### src/rtl/ternary_layer_sched_if.sv
// Handshake bundle for ternary_layer_sched: weight load, input vector and result stream.
// The master is the I/O glue and result consumer; the slave is the scheduler.
interface ternary_layer_sched_if #(
    parameter int IDX_W = 3
);
    logic             wt_valid;
    logic             wt_first;
    logic [7:0]       wt_data;
    logic             wt_ready;
    logic             in_valid;
    logic [3:0]       in_data;
    logic             in_ready;
    logic             out_valid;
    logic             out_ready;
    logic [IDX_W-1:0] out_idx;
    logic [3:0]       out_data;
    logic             busy;

    modport master (
        output wt_valid, wt_first, wt_data, in_valid, in_data, out_ready,
        input  wt_ready, in_ready, out_valid, out_idx, out_data, busy
    );

    modport slave (
        input  wt_valid, wt_first, wt_data, in_valid, in_data, out_ready,
        output wt_ready, in_ready, out_valid, out_idx, out_data, busy
    );
endinterface

### src/rtl/ternary_layer_sched.sv
// Time-multiplexed 4-input ternary perceptron layer on one shared accumulate datapath.
// Optional macro TERN_RELU_EN clamps negative neuron sums to zero at the output register.
module ternary_layer_sched #(
    parameter int NEURONS = 4,
    parameter int IDX_W   = 3
) (
    input  logic                       clk,
    input  logic                       rst_n,
    ternary_layer_sched_if.slave       bus,
    output logic [1:0]                 state_dbg
);
    typedef enum logic [1:0] {IDLE = 2'd0, RUN = 2'd1, DRAIN = 2'd2} state_t;

    localparam logic [IDX_W-1:0] LAST  = IDX_W'(NEURONS - 1);
    localparam int               SLOTS = 2 ** IDX_W;

    state_t           state, next_state;
    logic [7:0]       wts [SLOTS];
    logic [IDX_W-1:0] wptr;
    logic [IDX_W-1:0] idx;
    logic [3:0]       vec;
    logic [3:0]       cur_sum;
    logic             load;
    logic             wt_fire;
    logic             in_fire;

    // Crumb 01 adds the input bit, 11 subtracts it, 00/10 contribute nothing.
    function automatic logic [3:0] tern_sum(input logic [7:0] w, input logic [3:0] x);
        logic [3:0] acc;
        acc = 4'd0;
        for (int i = 0; i < 4; i++) begin
            if (x[i]) begin
                if (w[2*i +: 2] == 2'b01)      acc = acc + 4'd1;
                else if (w[2*i +: 2] == 2'b11) acc = acc - 4'd1;
            end
        end
        return acc;
    endfunction

    assign cur_sum   = tern_sum(wts[idx], vec);
    assign state_dbg = state;

    always_ff @(posedge clk or negedge rst_n) begin
        if (!rst_n) state <= IDLE;
        else        state <= next_state;
    end

    always_comb begin
        next_state = state;
        case (state)
            IDLE:    if (in_fire) next_state = RUN;
            RUN:     if (load && idx == LAST) next_state = DRAIN;
            DRAIN:   if (bus.out_valid && bus.out_ready) next_state = IDLE;
            default: next_state = IDLE;
        endcase
    end

    // valid/ready: a transfer happens on a rising edge where both are high; the sender
    // holds valid and payload stable until then. Weights win over inputs in IDLE.
    always_comb begin
        bus.wt_ready = (state == IDLE);
        bus.in_ready = (state == IDLE) && !bus.wt_valid;
        bus.busy     = (state != IDLE);
        load         = (state == RUN) && (!bus.out_valid || bus.out_ready);
        wt_fire      = bus.wt_valid && bus.wt_ready;
        in_fire      = bus.in_valid && bus.in_ready;
    end

    always_ff @(posedge clk or negedge rst_n) begin
        if (!rst_n) begin
            for (int i = 0; i < SLOTS; i++) wts[i] <= 8'h00;
            wptr <= '0;
        end else if (wt_fire) begin
            if (bus.wt_first) begin
                wts[0] <= bus.wt_data;
                wptr   <= IDX_W'(1);
            end else begin
                wts[wptr] <= bus.wt_data;
                wptr      <= (wptr == LAST) ? '0 : wptr + 1'b1;
            end
        end
    end

    always_ff @(posedge clk or negedge rst_n) begin
        if (!rst_n) begin
            vec           <= 4'd0;
            idx           <= '0;
            bus.out_valid <= 1'b0;
            bus.out_idx   <= '0;
            bus.out_data  <= 4'd0;
        end else begin
            if (in_fire) begin
                vec <= bus.in_data;
                idx <= '0;
            end
            if (load) begin
`ifdef TERN_RELU_EN
                bus.out_data <= cur_sum[3] ? 4'd0 : cur_sum;
`else
                bus.out_data <= cur_sum;
`endif
                bus.out_idx   <= idx;
                bus.out_valid <= 1'b1;
                idx           <= (idx == LAST) ? '0 : idx + 1'b1;
            end else if (bus.out_valid && bus.out_ready) begin
                bus.out_valid <= 1'b0;
            end
        end
    end
endmodule

### src/flat_wrapper.sv
// flat-port wrapper written by rule: the top's interface ports become plain ports
module ternary_layer_sched_flat 
#(
    parameter int NEURONS = 4,
    parameter int IDX_W   = 3
)
  (clk, rst_n, state_dbg, bus_wt_valid, bus_wt_first, bus_wt_data, bus_in_valid, bus_in_data, bus_out_ready, bus_wt_ready, bus_in_ready, bus_out_valid, bus_out_idx, bus_out_data, bus_busy);
  ternary_layer_sched_if #(.IDX_W(IDX_W)) bus_i ();
  input  logic clk;
  input  logic rst_n;
  output logic [1:0] state_dbg;
  input wire logic [$bits(bus_i.wt_valid)-1:0] bus_wt_valid;
  input wire logic [$bits(bus_i.wt_first)-1:0] bus_wt_first;
  input wire logic [$bits(bus_i.wt_data)-1:0] bus_wt_data;
  input wire logic [$bits(bus_i.in_valid)-1:0] bus_in_valid;
  input wire logic [$bits(bus_i.in_data)-1:0] bus_in_data;
  input wire logic [$bits(bus_i.out_ready)-1:0] bus_out_ready;
  output wire logic [$bits(bus_i.wt_ready)-1:0] bus_wt_ready;
  output wire logic [$bits(bus_i.in_ready)-1:0] bus_in_ready;
  output wire logic [$bits(bus_i.out_valid)-1:0] bus_out_valid;
  output wire logic [$bits(bus_i.out_idx)-1:0] bus_out_idx;
  output wire logic [$bits(bus_i.out_data)-1:0] bus_out_data;
  output wire logic [$bits(bus_i.busy)-1:0] bus_busy;
  assign bus_i.wt_valid = bus_wt_valid;
  assign bus_i.wt_first = bus_wt_first;
  assign bus_i.wt_data = bus_wt_data;
  assign bus_i.in_valid = bus_in_valid;
  assign bus_i.in_data = bus_in_data;
  assign bus_i.out_ready = bus_out_ready;
  assign bus_wt_ready = bus_i.wt_ready;
  assign bus_in_ready = bus_i.in_ready;
  assign bus_out_valid = bus_i.out_valid;
  assign bus_out_idx = bus_i.out_idx;
  assign bus_out_data = bus_i.out_data;
  assign bus_busy = bus_i.busy;
  ternary_layer_sched #(.NEURONS(NEURONS), .IDX_W(IDX_W)) u_core (.clk(clk), .rst_n(rst_n), .bus(bus_i), .state_dbg(state_dbg));
endmodule
### config.mk
export PLATFORM = asap7
export DESIGN_NAME = ternary_layer_sched_flat
export DESIGN_NICKNAME = d
export VERILOG_FILES = /design/src/rtl/ternary_layer_sched_if.sv /design/src/rtl/ternary_layer_sched.sv /design/src/flat_wrapper.sv
export SDC_FILE = /design/constraint.sdc
export NUM_CORES = 1
export LEC_CHECK = 0
export BUFFER_PORTS_ARGS = -buffer_cell BUFx2_ASAP7_75t_R
export CORE_ASPECT_RATIO = 1.75
export CORE_UTILIZATION = 55
export CORNER = WC
export CTS_CLUSTER_DIAMETER = 50
export CTS_CLUSTER_SIZE = 30
export DETAILED_ROUTE_END_ITERATION = 10
export PLACE_DENSITY = 0.75
export SKIP_CTS_REPAIR_TIMING = 1
export SLEW_MARGIN = 40
export SYNTH_ARGS = -nofsm -noshare
export SYNTH_HDL_FRONTEND = slang
export SYNTH_SLANG_ARGS = --single-unit
### constraint.sdc
# times in ps, capacitances in fF
create_clock -name clk -period 880 [get_ports clk]
set_clock_uncertainty 15 [all_clocks]
set_input_delay 132 -clock clk [delete_from_list [all_inputs] [get_ports clk]]
set_output_delay 132 -clock clk [all_outputs]
set_load 5 [all_outputs]
Word-level counts from Yosys, hierarchy flattened
Index checks and enable logic that the tools add are counted.
- add/subtract/negate cells: 8
- order comparisons: 3
- eq/ne operators: 15
- multiplexer cells: 30
- bitwise operators: 3
- reductions and logical operators: 16
- operator list (cell ; count):
    $bwmux 64 ; 1
    $mux 4 ; 12
    $mux 8 ; 4
    $bmux 8 s3 ; 1
    $demux 8 s3 ; 1
    $mux 3 ; 5
    $add 4x1->4 const B ; 3
    $sub 4x1->4 const B ; 3
    $eq 2x1->1 const B ; 5
    $eq 2x2->1 const B ; 5
    $ge 4x4->1 const B ; 2
    $not 3->4 ; 2
    $logic_and 1x1->1 ; 7
    $add 3x1->3 const B ; 2
    $eq 3x2->1 const B ; 2
    $mux 2 ; 3
    $ne 2x1->1 const B ; 3
    $pmux 2 s3 ; 1
    $reduce_bool 2->1 ; 3
    $lt 4x1->1 const B ; 1
    $reduce_and 3->1 ; 1
    $logic_not 1->1 ; 2
    $logic_not 2->1 ; 1
    $mux 1 ; 2
    other kinds (3) ; 3
- bits in registers: 84
- bits of input ports: 18

Longest topological paths before layout
Gate-level depths: netlist of run 1.
- depth in word-level cells: 20
- mapped depth: 13
- depth with buffers taken out: 9

Worst setup path after synthesis of run 1
Ideal clock, no wire load.
- path type: register to register
- start point: reg u_core.idx[0]
- end point: reg, netlist name u_core.bus.out_data[2]
- library setup time: 10.6 ps
- data arrival time: 660.2 ps
- path slack: 194.2 ps
- stages on the path, launching flop included: 11
- cell sequence: DFFASRHQNx1 -> BUFx3 -> OA211x2 -> OR3x1 -> OA211x2 -> OA211x2 -> OR5x1 -> AND3x1 -> OR4x1 -> OA211x2 -> BUFx6f
- cells in the longest elaborated chain, start to end: 20
- elaborated cells on any way between the ends: 30
- those cells by class: add/sub (6); eq/ne (8); mux (15); bitwise (1)
- ends and longest elaborated chain (item ; line ; text):
    start, declared ; ternary_layer_sched.sv:20 ; logic [IDX_W-1:0] idx;
    start signal, assigned ; ternary_layer_sched.sv:104 ; idx <= (idx == LAST) ? '0 : idx + 1'b1;
    $not 3->4 (implied by the code) (*) ; ternary_layer_sched.sv:40 ; assign cur_sum = tern_sum(wts[idx], vec);
    $bmux 8 s3 (*) ; ternary_layer_sched.sv:40 ;
    $mux 8 (implied by the code) (*) (2 in a row) ; ternary_layer_sched.sv:40 ;
    $eq 2x2->1 ; ternary_layer_sched.sv:34 ; else if (w[2*i +: 2] == 2'b11) acc = acc - 4'd1;
    $mux 4 ; ternary_layer_sched.sv:34 ;
    $mux 4 ; ternary_layer_sched.sv:33 ; if (w[2*i +: 2] == 2'b01) acc = acc + 4'd1;
    $mux 4 ; ternary_layer_sched.sv:32 ; if (x[i]) begin
    $sub 4x1->4 ; ternary_layer_sched.sv:34 ;
    [... 3 more ...] ; -- ;
    $sub 4x1->4 ; ternary_layer_sched.sv:34 ;
    $mux 4 ; ternary_layer_sched.sv:34 ;
    $mux 4 ; ternary_layer_sched.sv:33 ;
    $mux 4 ; ternary_layer_sched.sv:32 ;
    $sub 4x1->4 ; ternary_layer_sched.sv:34 ;
    $mux 4 ; ternary_layer_sched.sv:34 ;
    $mux 4 ; ternary_layer_sched.sv:33 ;
    $mux 4 (*) ; ternary_layer_sched.sv:32 ;
Mark *: on every way between the ends. The rest lies on a longest branch, timed or not. The select of a mux whose other input is x is not followed.
A chain may end at the register's enable or synchronous reset.

Final worst setup path of run 1
- start point: reg u_core.idx[0]
- end point: reg, netlist name u_core.bus.out_data[2]
- cells in the longest elaborated chain, start to end: 20
- elaborated cells on any way between the ends: 30
- those cells by class: add/sub (6); eq/ne (8); mux (15); bitwise (1)
- ends and longest elaborated chain (item ; line):
    $not 3->4 (implied by the code) (*) ; ternary_layer_sched.sv:40
    $bmux 8 s3 (*) ; ternary_layer_sched.sv:40
    $mux 8 (implied by the code) (*) (2 in a row) ; ternary_layer_sched.sv:40
    $eq 2x2->1 ; ternary_layer_sched.sv:34
    $mux 4 ; ternary_layer_sched.sv:34
    $mux 4 ; ternary_layer_sched.sv:33
    $mux 4 ; ternary_layer_sched.sv:32
    $sub 4x1->4 ; ternary_layer_sched.sv:34
    [... 3 more ...] ; --
    $sub 4x1->4 ; ternary_layer_sched.sv:34
    $mux 4 ; ternary_layer_sched.sv:34
    $mux 4 ; ternary_layer_sched.sv:33
    $mux 4 ; ternary_layer_sched.sv:32
    $sub 4x1->4 ; ternary_layer_sched.sv:34
    $mux 4 ; ternary_layer_sched.sv:34
    $mux 4 ; ternary_layer_sched.sv:33
    $mux 4 (*) ; ternary_layer_sched.sv:32
Marks and branches as above.

==> results of run 1 <==
## per-stage QoR
step | cells | total power [mW]
floorplan | 582 | 0.397
global placement | 696 | 0.419
detailed placement | 716 | 0.424
CTS | 732 | 0.479
global route | 736 | 0.498
finish | 736 | 0.481
## path summary, 6_finish.rpt
path,start,endpoint,cells after the start
setup / recovery,u_core.idx[0]$_DFFE_PN0P_,u_core.bus.out_data[2]$_DFFE_PN0P_,9
hold / removal,rst_n,u_core.bus.out_idx[2]$_DFFE_PN0P_,1
setup reg to reg,u_core.idx[0]$_DFFE_PN0P_,u_core.bus.out_data[2]$_DFFE_PN0P_,9
hold reg to reg,u_core.wts[50]$_DFFE_PN0P_,u_core.wts[50]$_DFFE_PN0P_,2
max in group asynchronous,rst_n,u_core.wts[20]$_DFFE_PN0P_,4
min in group clk,bus_in_data[0],u_core.vec[0]$_DFFE_PN0P_,2
## layout make-up
cell class / instances / area [um2]
Fill cell: 709 / 44.4
Clock inverter: 2 / 0.190
Timing Repair Buffer: 59 / 5.44
Tie cell: 84 / 3.67
Inverter: 40 / 1.76
Sequential cell: 84 / 31.8
Tap cell: 110 / 3.21
Clock buffer: 14 / 1.62
Multi-Input combinational cell: 343 / 34.6
## critical path: cells and delay by family (launching register included)
family,cells,cell delay [ps]
buffers and inverters,1,77
AO/OA/AOI/OAI,4,262
AND/OR/NAND/NOR,4,253
flip-flops,1,136
## power groups by stage
stage | combinational, mW | clock (mW) | sequential, mW
floorplan | 0.234 | 0 | 0.163
detailed placement | 0.256 | 0 | 0.168
global route | 0.271 | 0.0593 | 0.168
finish | 0.259 | 0.0565 | 0.166
CTS | 0.257 | 0.0570 | 0.166
global placement | 0.251 | 0 | 0.168
## registers in the layout, summed over array words and instances (netlist names)
name and flops:
u_core.state_dbg 2, u_core.bus.out_idx 3, u_core.bus.out_data 4, u_core.wptr 3
u_core.idx 3, u_core.vec 4, u_core.wts 64, u_core.bus.out_valid 1
## synthesized netlist by cell type
master | number | area, um2
INVx2 | 1 | 0.0583
AND3x1 | 9 | 0.787
NOR2x1 | 16 | 1.40
BUFx4f | 1 | 0.117
AO211x2 | 2 | 0.467
AND4x1 | 3 | 0.306
AND2x2 | 24 | 2.10
XNOR2x2 | 3 | 0.481
OA31x2 | 1 | 0.219
AO221x1 | 5 | 0.729
TIEHIx1 | 1 | 0.0437
AOI22x1 | 1 | 0.146
BUFx2 | 24 | 1.75
AOI21x1 | 7 | 0.816
AOI211x1 | 1 | 0.175
AO33x2 | 3 | 0.437
BUFx6f | 3 | 0.437
OA211x2 | 25 | 2.92
AOI221x1 | 3 | 0.612
OA21x2 | 65 | 6.63
OR3x1 | 28 | 2.45
AO32x1 | 2 | 0.233
NAND3x1 | 3 | 0.481
OR2x2 | 1 | 0.0875
OAI22x1 | 1 | 0.146
OAI21x1 | 2 | 0.233
AO21x1 | 25 | 2.19
INVx1 | 39 | 1.71
BUFx3 | 2 | 0.175
OA22x2 | 1 | 0.146
OR4x1 | 4 | 0.408
AND5x1 | 2 | 0.233
NOR3x1 | 4 | 0.642
DFFASRHQNx1 | 84 | 31.8
BUFx12f | 1 | 0.262
AO31x2 | 1 | 0.233
NAND2x1 | 99 | 8.66
OR5x1 | 2 | 0.233
## metal layers
layer  track usage  wire length [um]
M7               0                 0
M6               0                 0
M5          0.0287                35
M4          0.0204               103
M3           0.225               786
M2           0.202               478
## logic make-up (layout without fill, tap and decap cells)
kind of cell           Yosys count  after routing  share of synthesized area
AND/OR/NAND/NOR                195            195                      0.251
flip-flops                      84             84                      0.449
AO/OA/AOI/OAI                  145            145                      0.230
other                            1             84                   0.000616
XOR/XNOR                         3              3                    0.00678
buffers and inverters           71            115                     0.0635
## placed cells by master, fill, tap and decap left out, drive strengths merged, types with 4 or more instances in the layout
cell / instances
NAND2: 99
DFFASRHQN: 84
TIEHI: 84
BUF: 73
OA21: 65
INV: 42
OR3: 28
OA211: 25
AO21: 25
AND2: 24
NOR2: 16
AND3: 9
AOI21: 7
AO221: 5
NOR3: 4
OR4: 4
==> results.cfg, run 1 <==
[setup_path]
critPathKind = reg -> reg
cp_common_cell = OA211x2
slowest_delay_ps = 136
crit_arrival_ps = 824
critPathLaunchType = flip-flop
crit_path_end_kind = flip-flop
critPathSlowestCell = DFFASRHQNx1
r2r_setup_slack_ps = 128
cp_max_fo = 11
cp.required_ps = 951
cp_cell_sequence = INVx1 > OA211x2 > OR3x1 > OA211x2 > OA211x2 > OR5x1 > AND3x1 > OR4x1 > OA211x2

[clock_tree]
clkSlewWorstSetupHoldPaths_ps = 39
cts_buffers = 9
insertion_delay_ps = 94
cts_buffer_depth = 2
htree_num_levels = 3
root_buffer = BUFx4
cts.sinks = 84
cts_tree = done

[sta]
hold_viol_final = 0
setup_slack_ps = 128
finalSetupViolations = 0
rsz0062_at_grt = no
holdWs_ps = 8.13
setup_tns_ps = 0
slew_headroom = 0.537
post-route-period-util = 0.855
tightest_slew_ps = 148
max_freq_mhz = 1330
finalCriticalPeriod_ps = 752
drv_slew = 0

[routing]
viasPerCell = 6.79
wl_per_cell_um = 1.91
wirelength_um = 1400
ant_nets = 0
vias = 4994
first_pass_iters = 4
first_iter_violations = 101
drc = 0

[placed_design]
routabilityCongestion = 0.627
place_ws_ps = 139
dpl_cell_area_um2 = 79.6
hpwl_um = 1050
portBuffers = 30

[pwr]
p_leak_nw = 782
pwr-share-clk = 0.117
switching_share = 0.390
power_switching_uw = 188
p_seq_frac = 0.345
pwr-share-comb = 0.538
peakVddDrop_mv = 1.53
intPower_uw = 293
powerDensity_nw_per_um2 = 5850

[layout]
antenna_cells = 0
syn2layout_area_growth_pct = 16.0
final_cell_area_um2 = 82.3
nNetsFinal = 639
fin_util = 0.650
drive_gt1_frac = 0.323

[yosys]
yosysWarnings = 1
syn-cell-area_um2 = 71.0
yosys_register_bits = 84
syn_area_per_cell_um2 = 0.142
syn_inst = 499
ys_seq_area_frac = 0.449
ys_types = 38

[floorplan]
die_w_um = 10.6
initial_core_util = 0.560
fp.dieArea_um2 = 180
die_y_um = 17.0
rows = 55
design.core.area_um2 = 127
io_pins = 31

[grt]
overflow = 0
grt_pass1_vias = 4590
grt_max_degree = 48
grt_pass1_wl_um = 2240
grt.total_usage = 0.0983

[hold_path]
holdCritPathClass = in -> async

[run]
maxCapViolCount = 0

[outcome]
outcome = complete, no violations
No activity file was read; power rests on OpenSTA's default activity.
==> run 2, diff against run 1 <==
- clock period: 880 -> 790 ps (I/O delays scaled with it)
==> run 2 against run 1 <==
Power rose by 10%. Routed wire length fell by 0.14%. Core utilization decreased by 0.79 points. Die area stayed put. Register-to-register slack worse by 47 ps. Worst setup slack got worse by 47 ps. Non-clock buffer count shrank 3. First-iteration DRC count up 88%. Combinational power increased by 12%. Via count fell by 2.4%. Worst hold slack gained 10 ps. Largest cell class unchanged. Largest power group unchanged.
==> results.cfg, run 2 (synthesis results as in run 1) <==
[setup_path]
critPathKind = reg -> reg
cp_max_fo = 45
cp.required_ps = 863
critPathLaunchType = flip-flop
crit_path_end_kind = flip-flop
critPathTopFamily = simple AND/OR/NAND/NOR gates
cp_cell_sequence = BUFx6f > AND2x2 > AO21x1 > AO221x1 > OR4x1 > AND3x1 > OR5x1 > AND3x1 > OR4x1 > OA211x2
cp_num_buf_inv = 1
critPathSlowestCell = DFFASRHQNx1
slowest_delay_ps = 111
crit_arrival_ps = 782

[routing]
wl_m2_um = 459
first_pass_iters = 4
dr_wl_m4_um = 104
wl_per_cell_um = 1.91
wirelength_um = 1400
vias = 4875
ant_nets = 0
dr_wl_m3_um = 808
drc = 0
viasPerCell = 6.65
first_iter_violations = 190

[sta]
post-route-period-util = 0.898
slew_headroom = 0.459
tightest_slew_ps = 173
rsz0062_at_grt = no
finalCriticalPeriod_ps = 710
hold_viol_final = 0
holdWs_ps = 18.5
finalSetupViolations = 0
setup_tns_ps = 0
max_freq_mhz = 1410
drv_slew = 0

[layout]
syn2layout_area_growth_pct = 14.6
antenna_cells = 0
largestRegisters = u_core.wts (64), u_core.bus.out_data (4), u_core.vec (4)
largest_reg_flops = 64
nNetsFinal = 636
final_cell_area_um2 = 81.3
final_cell_mix = 99 x NAND2x1, 84 x DFFASRHQNx1, 84 x TIEHIx1
top_register = u_core.wts
fin_util = 0.642
final_common_cell = NAND2x1
drive_gt1_frac = 0.319
num-fill-cells = 674

[clock_tree]
cts.sinks = 84
cts_buffers = 9
insertion_delay_ps = 96
cts_buffer_depth = 2
root_buffer = BUFx4
htree_num_levels = 3
clkSlewWorstSetupHoldPaths_ps = 42
cts_tree = done

[floorplan]
die_y_um = 17.0
initial_core_util = 0.560
design.core.area_um2 = 127
fp.dieArea_um2 = 180
die_w_um = 10.6
rows = 55
io_pins = 31

[placed_design]
hpwl_um = 1080
routabilityCongestion = 0.621
dpl_cell_area_um2 = 79.7
portBuffers = 30

[grt]
grt.total_usage = 0.0991
grt_pass1_vias = 4547
grt_max_degree = 51
overflow = 0
grt_pass1_wl_um = 2250

[pwr]
peakVddDrop_mv = 1.84
p_leak_nw = 761
powerDensity_nw_per_um2 = 6540

[hold_path]
holdCritPathClass = in -> async

[outcome]
outcome = complete, no violations

[run]
maxCapViolCount = 0
-- run 2: per-layer routing --
layer	GRT usage	share of wire	up-vias
M7	0	0	-
M6	0	0	0
M5	0.0248	0.021	0
M4	0.0244	0.074	28
M3	0.230	0.58	254
M2	0.199	0.33	2734
M1	-	-	1859
-- run 2: metrics by stage --
stage	cells	setup slack, ps	power (mW)
final	733	80.2	0.532
after global routing	733	64.0	0.550
after CTS	733	86.0	0.531
after detailed placement	717	93.2	0.475
after global placement	696	102	0.469
after floorplan	582	104	0.443
-- run 2: path summary, 6_finish.rpt --
kind	startpoint	endpoint	slack, ps	cells past startpoint
setup / recovery	u_core.idx[1]$_DFFE_PN0P_	u_core.bus.out_data[2]$_DFFE_PN0P_	80	10
hold / removal	rst_n	u_core.wts[41]$_DFFE_PN0P_	18	1
setup reg to reg	u_core.idx[1]$_DFFE_PN0P_	u_core.bus.out_data[2]$_DFFE_PN0P_	80	10
hold reg to reg	u_core.wts[50]$_DFFE_PN0P_	u_core.wts[50]$_DFFE_PN0P_	86	2
max in group asynchronous	rst_n	u_core.wts[53]$_DFFE_PN0P_	563	2
min in group clk	bus_in_data[1]	u_core.vec[1]$_DFFE_PN0P_	36	2
-- run 2: cell type report --
class / instances / area, um2 / share of cell area
clock inverter: 5 / 0.437 / 0.00538
sequential: 84 / 31.8 / 0.392
clock buffer: 11 / 1.17 / 0.0143
inverter: 40 / 1.76 / 0.0217
tap: 110 / 3.21 / 0.0394
tie: 84 / 3.67 / 0.0452
multi-input combinational: 343 / 34.6 / 0.425
timing repair buffer: 56 / 4.64 / 0.0570
-- run 2: worst register-to-register path, stage delays in order, from the launching register on --
cell	delay [ps]
DFFASRHQNx1	111
BUFx6f	61
AND2x2	62
AO21x1	37
AO221x1	59
OR4x1	73
AND3x1	34
OR5x1	95
AND3x1	43
OR4x1	59
OA211x2	54
-- run 2: report_power, final --
part           internal, mW  switching, mW
registers             0.153         0.0308
logic                 0.143          0.147
clock network        0.0230         0.0341
total                 0.319          0.212
==> run 3, diff against run 2 <==
- CORE_UTILIZATION: 55 -> 50
- PLACE_DENSITY: 0.75 -> 0.69
- SETUP_SLACK_MARGIN: not set -> 10.0
==> run 3 against run 2 <==
Routed wire length rose by 0.36%. Fmax fell by 2.8%. Final cell count rose by 1.2%. Sequential share of layout area fell by 0.43 points. Sequential power barely moved. Critical path type unchanged. Critical endpoint unchanged.
==> results.cfg, run 3 (synthesis results as in run 1) <==
[sta]
hold_viol_final = 0
slew_headroom = 0.562
max_freq_mhz = 1370
rsz0062_at_grt = no
drv_slew = 0
finalSetupViolations = 0
tightest_slew_ps = 140
post-route-period-util = 0.924
setup_tns_ps = 0
finalCriticalPeriod_ps = 730

[floorplan]
rows = 58
initial_core_util = 0.506
design.core.area_um2 = 140
fp.dieArea_um2 = 196
die_y_um = 17.8
die_w_um = 11.0
io_pins = 31

[routing]
viasPerCell = 6.70
wirelength_um = 1410
dr_wl_m4_um = 90
wl_m2_um = 484
drc = 0
first_pass_iters = 4
ant_nets = 0
vias = 4971
dr_wl_m3_um = 800
wl_per_cell_um = 1.89
first_iter_violations = 121

[pwr]
pwr-share-comb = 0.545
p_leak_nw = 775
power_switching_uw = 211
pwr-share-clk = 0.109
p_seq_frac = 0.345
switching_share = 0.397
intPower_uw = 320
peakVddDrop_mv = 1.82
powerDensity_nw_per_um2 = 6470

[placed_design]
portBuffers = 30
hpwl_um = 1080
routabilityCongestion = 0.633
dpl_cell_area_um2 = 80.6

[layout]
final_cell_area_um2 = 82.2
final_cell_mix = 99 x NAND2x1, 84 x DFFASRHQNx1, 84 x TIEHIx1
final_common_cell = NAND2x1
top_register = u_core.wts
largest_reg_flops = 64
multi_input_area_um2 = 34.6
syn2layout_area_growth_pct = 15.8
register_area_um2 = 31.8
num-fill-cells = 811
antenna_cells = 0
nNetsFinal = 639
largestRegisters = u_core.wts (64), u_core.bus.out_data (4), u_core.vec (4)
drive_gt1_frac = 0.323

[setup_path]
cp.required_ps = 863
crit_arrival_ps = 803
crit_path_end_kind = flip-flop
critPathLaunchType = flip-flop
cp_max_fo = 23
critPathKind = reg -> reg

[clock_tree]
clkSlewWorstSetupHoldPaths_ps = 42
root_buffer = BUFx4
insertion_delay_ps = 95
cts.sinks = 84
cts_buffer_depth = 2
cts_tree = done
cts_buffers = 9
htree_num_levels = 3

[grt]
grt.total_usage = 0.0888
overflow = 0
grt_pass1_wl_um = 2260
grt_max_degree = 46
grt_pass1_vias = 4659

[hold_path]
holdCritPathClass = in -> async

[outcome]
outcome = complete, no violations

[run]
maxCapViolCount = 0
run 3: changes by cell type in the layout (fill, tap and decap cells not counted), moves of 2 or more:
cell    change
BUFx2       +2
BUFx3       -3
BUFx4f      +2
INVx4       -2
run 3: final timing paths:
check,start,endpoint,slack [ps],cells after the start
max,u_core.idx[0]$_DFFE_PN0P_,u_core.bus.out_data[2]$_DFFE_PN0P_,60,10
min,rst_n,u_core.bus.out_idx[2]$_DFFE_PN0P_,9,2
max reg2reg,u_core.idx[0]$_DFFE_PN0P_,u_core.bus.out_data[2]$_DFFE_PN0P_,60,10
min reg2reg,u_core.wts[49]$_DFFE_PN0P_,u_core.wts[49]$_DFFE_PN0P_,86,2
max in group asynchronous,rst_n,u_core.wts[50]$_DFFE_PN0P_,613,4
min in group clk,bus_in_data[2],u_core.vec[2]$_DFFE_PN0P_,37,2
run 3: stage by stage:
| step | instances | setup slack (ps) | total power, mW | util | hold slack [ps] |
|---|---|---|---|---|---|
| final | 742 | 59.7 | 0.532 | 0.586 | 9.42 |
| after global routing | 742 | 41.5 | 0.550 | 0.586 | 4.54 |
| after CTS | 741 | 63.9 | 0.531 | 0.585 | -15.6 |
| after detailed placement | 725 | 71.4 | 0.474 | 0.574 | 86.7 |
| after global placement | 703 | 79.1 | 0.469 | 0.556 | 87.3 |
| after floorplan | 582 | 104 | 0.443 | - | 75.3 |
run 3: final cells by class:
class / count / area share
tie cells: 84 / 0.0447
clock inverters: 5 / 0.00532
flip-flops and latches: 84 / 0.387
well taps: 116 / 0.0411
inverters: 40 / 0.0215
multi-input cells: 343 / 0.421
repair buffers: 59 / 0.0652
clock buffers: 11 / 0.0142
run 3: layer usage:
layer | vias to the layer above | GRT usage | part of all wire
M1 | 1865 | - | -
M2 | 2838 | 0.184 | 0.34
M3 | 237 | 0.204 | 0.57
M4 | 31 | 0.0170 | 0.064
M5 | 0 | 0.0235 | 0.021
M6 | 0 | 0 | 0
M7 | - | 0 | 0
run 3: critical path: stages, from the launching register on:
cell and delay, ps:
DFFASRHQNx1 93, BUFx6f 46, INVx1 54, OA211x2 84, OR3x1 62, OA211x2 68, OA211x2 51, OR5x1 90
AND3x1 43, OR4x1 59, OA211x2 55
run 3: power by group through the flow:
| stage | clock network [mW] | registers (mW) | logic (mW) |
|---|---|---|---|
| 2_1_floorplan | 0 | 0.182 | 0.261 |
| 3_3_place_gp | 0 | 0.186 | 0.283 |
| 3_5_place_dp | 0 | 0.186 | 0.288 |
| 4_1_cts | 0.0585 | 0.184 | 0.289 |
| 5_1_grt | 0.0615 | 0.186 | 0.303 |
| 6_report | 0.0580 | 0.184 | 0.290 |
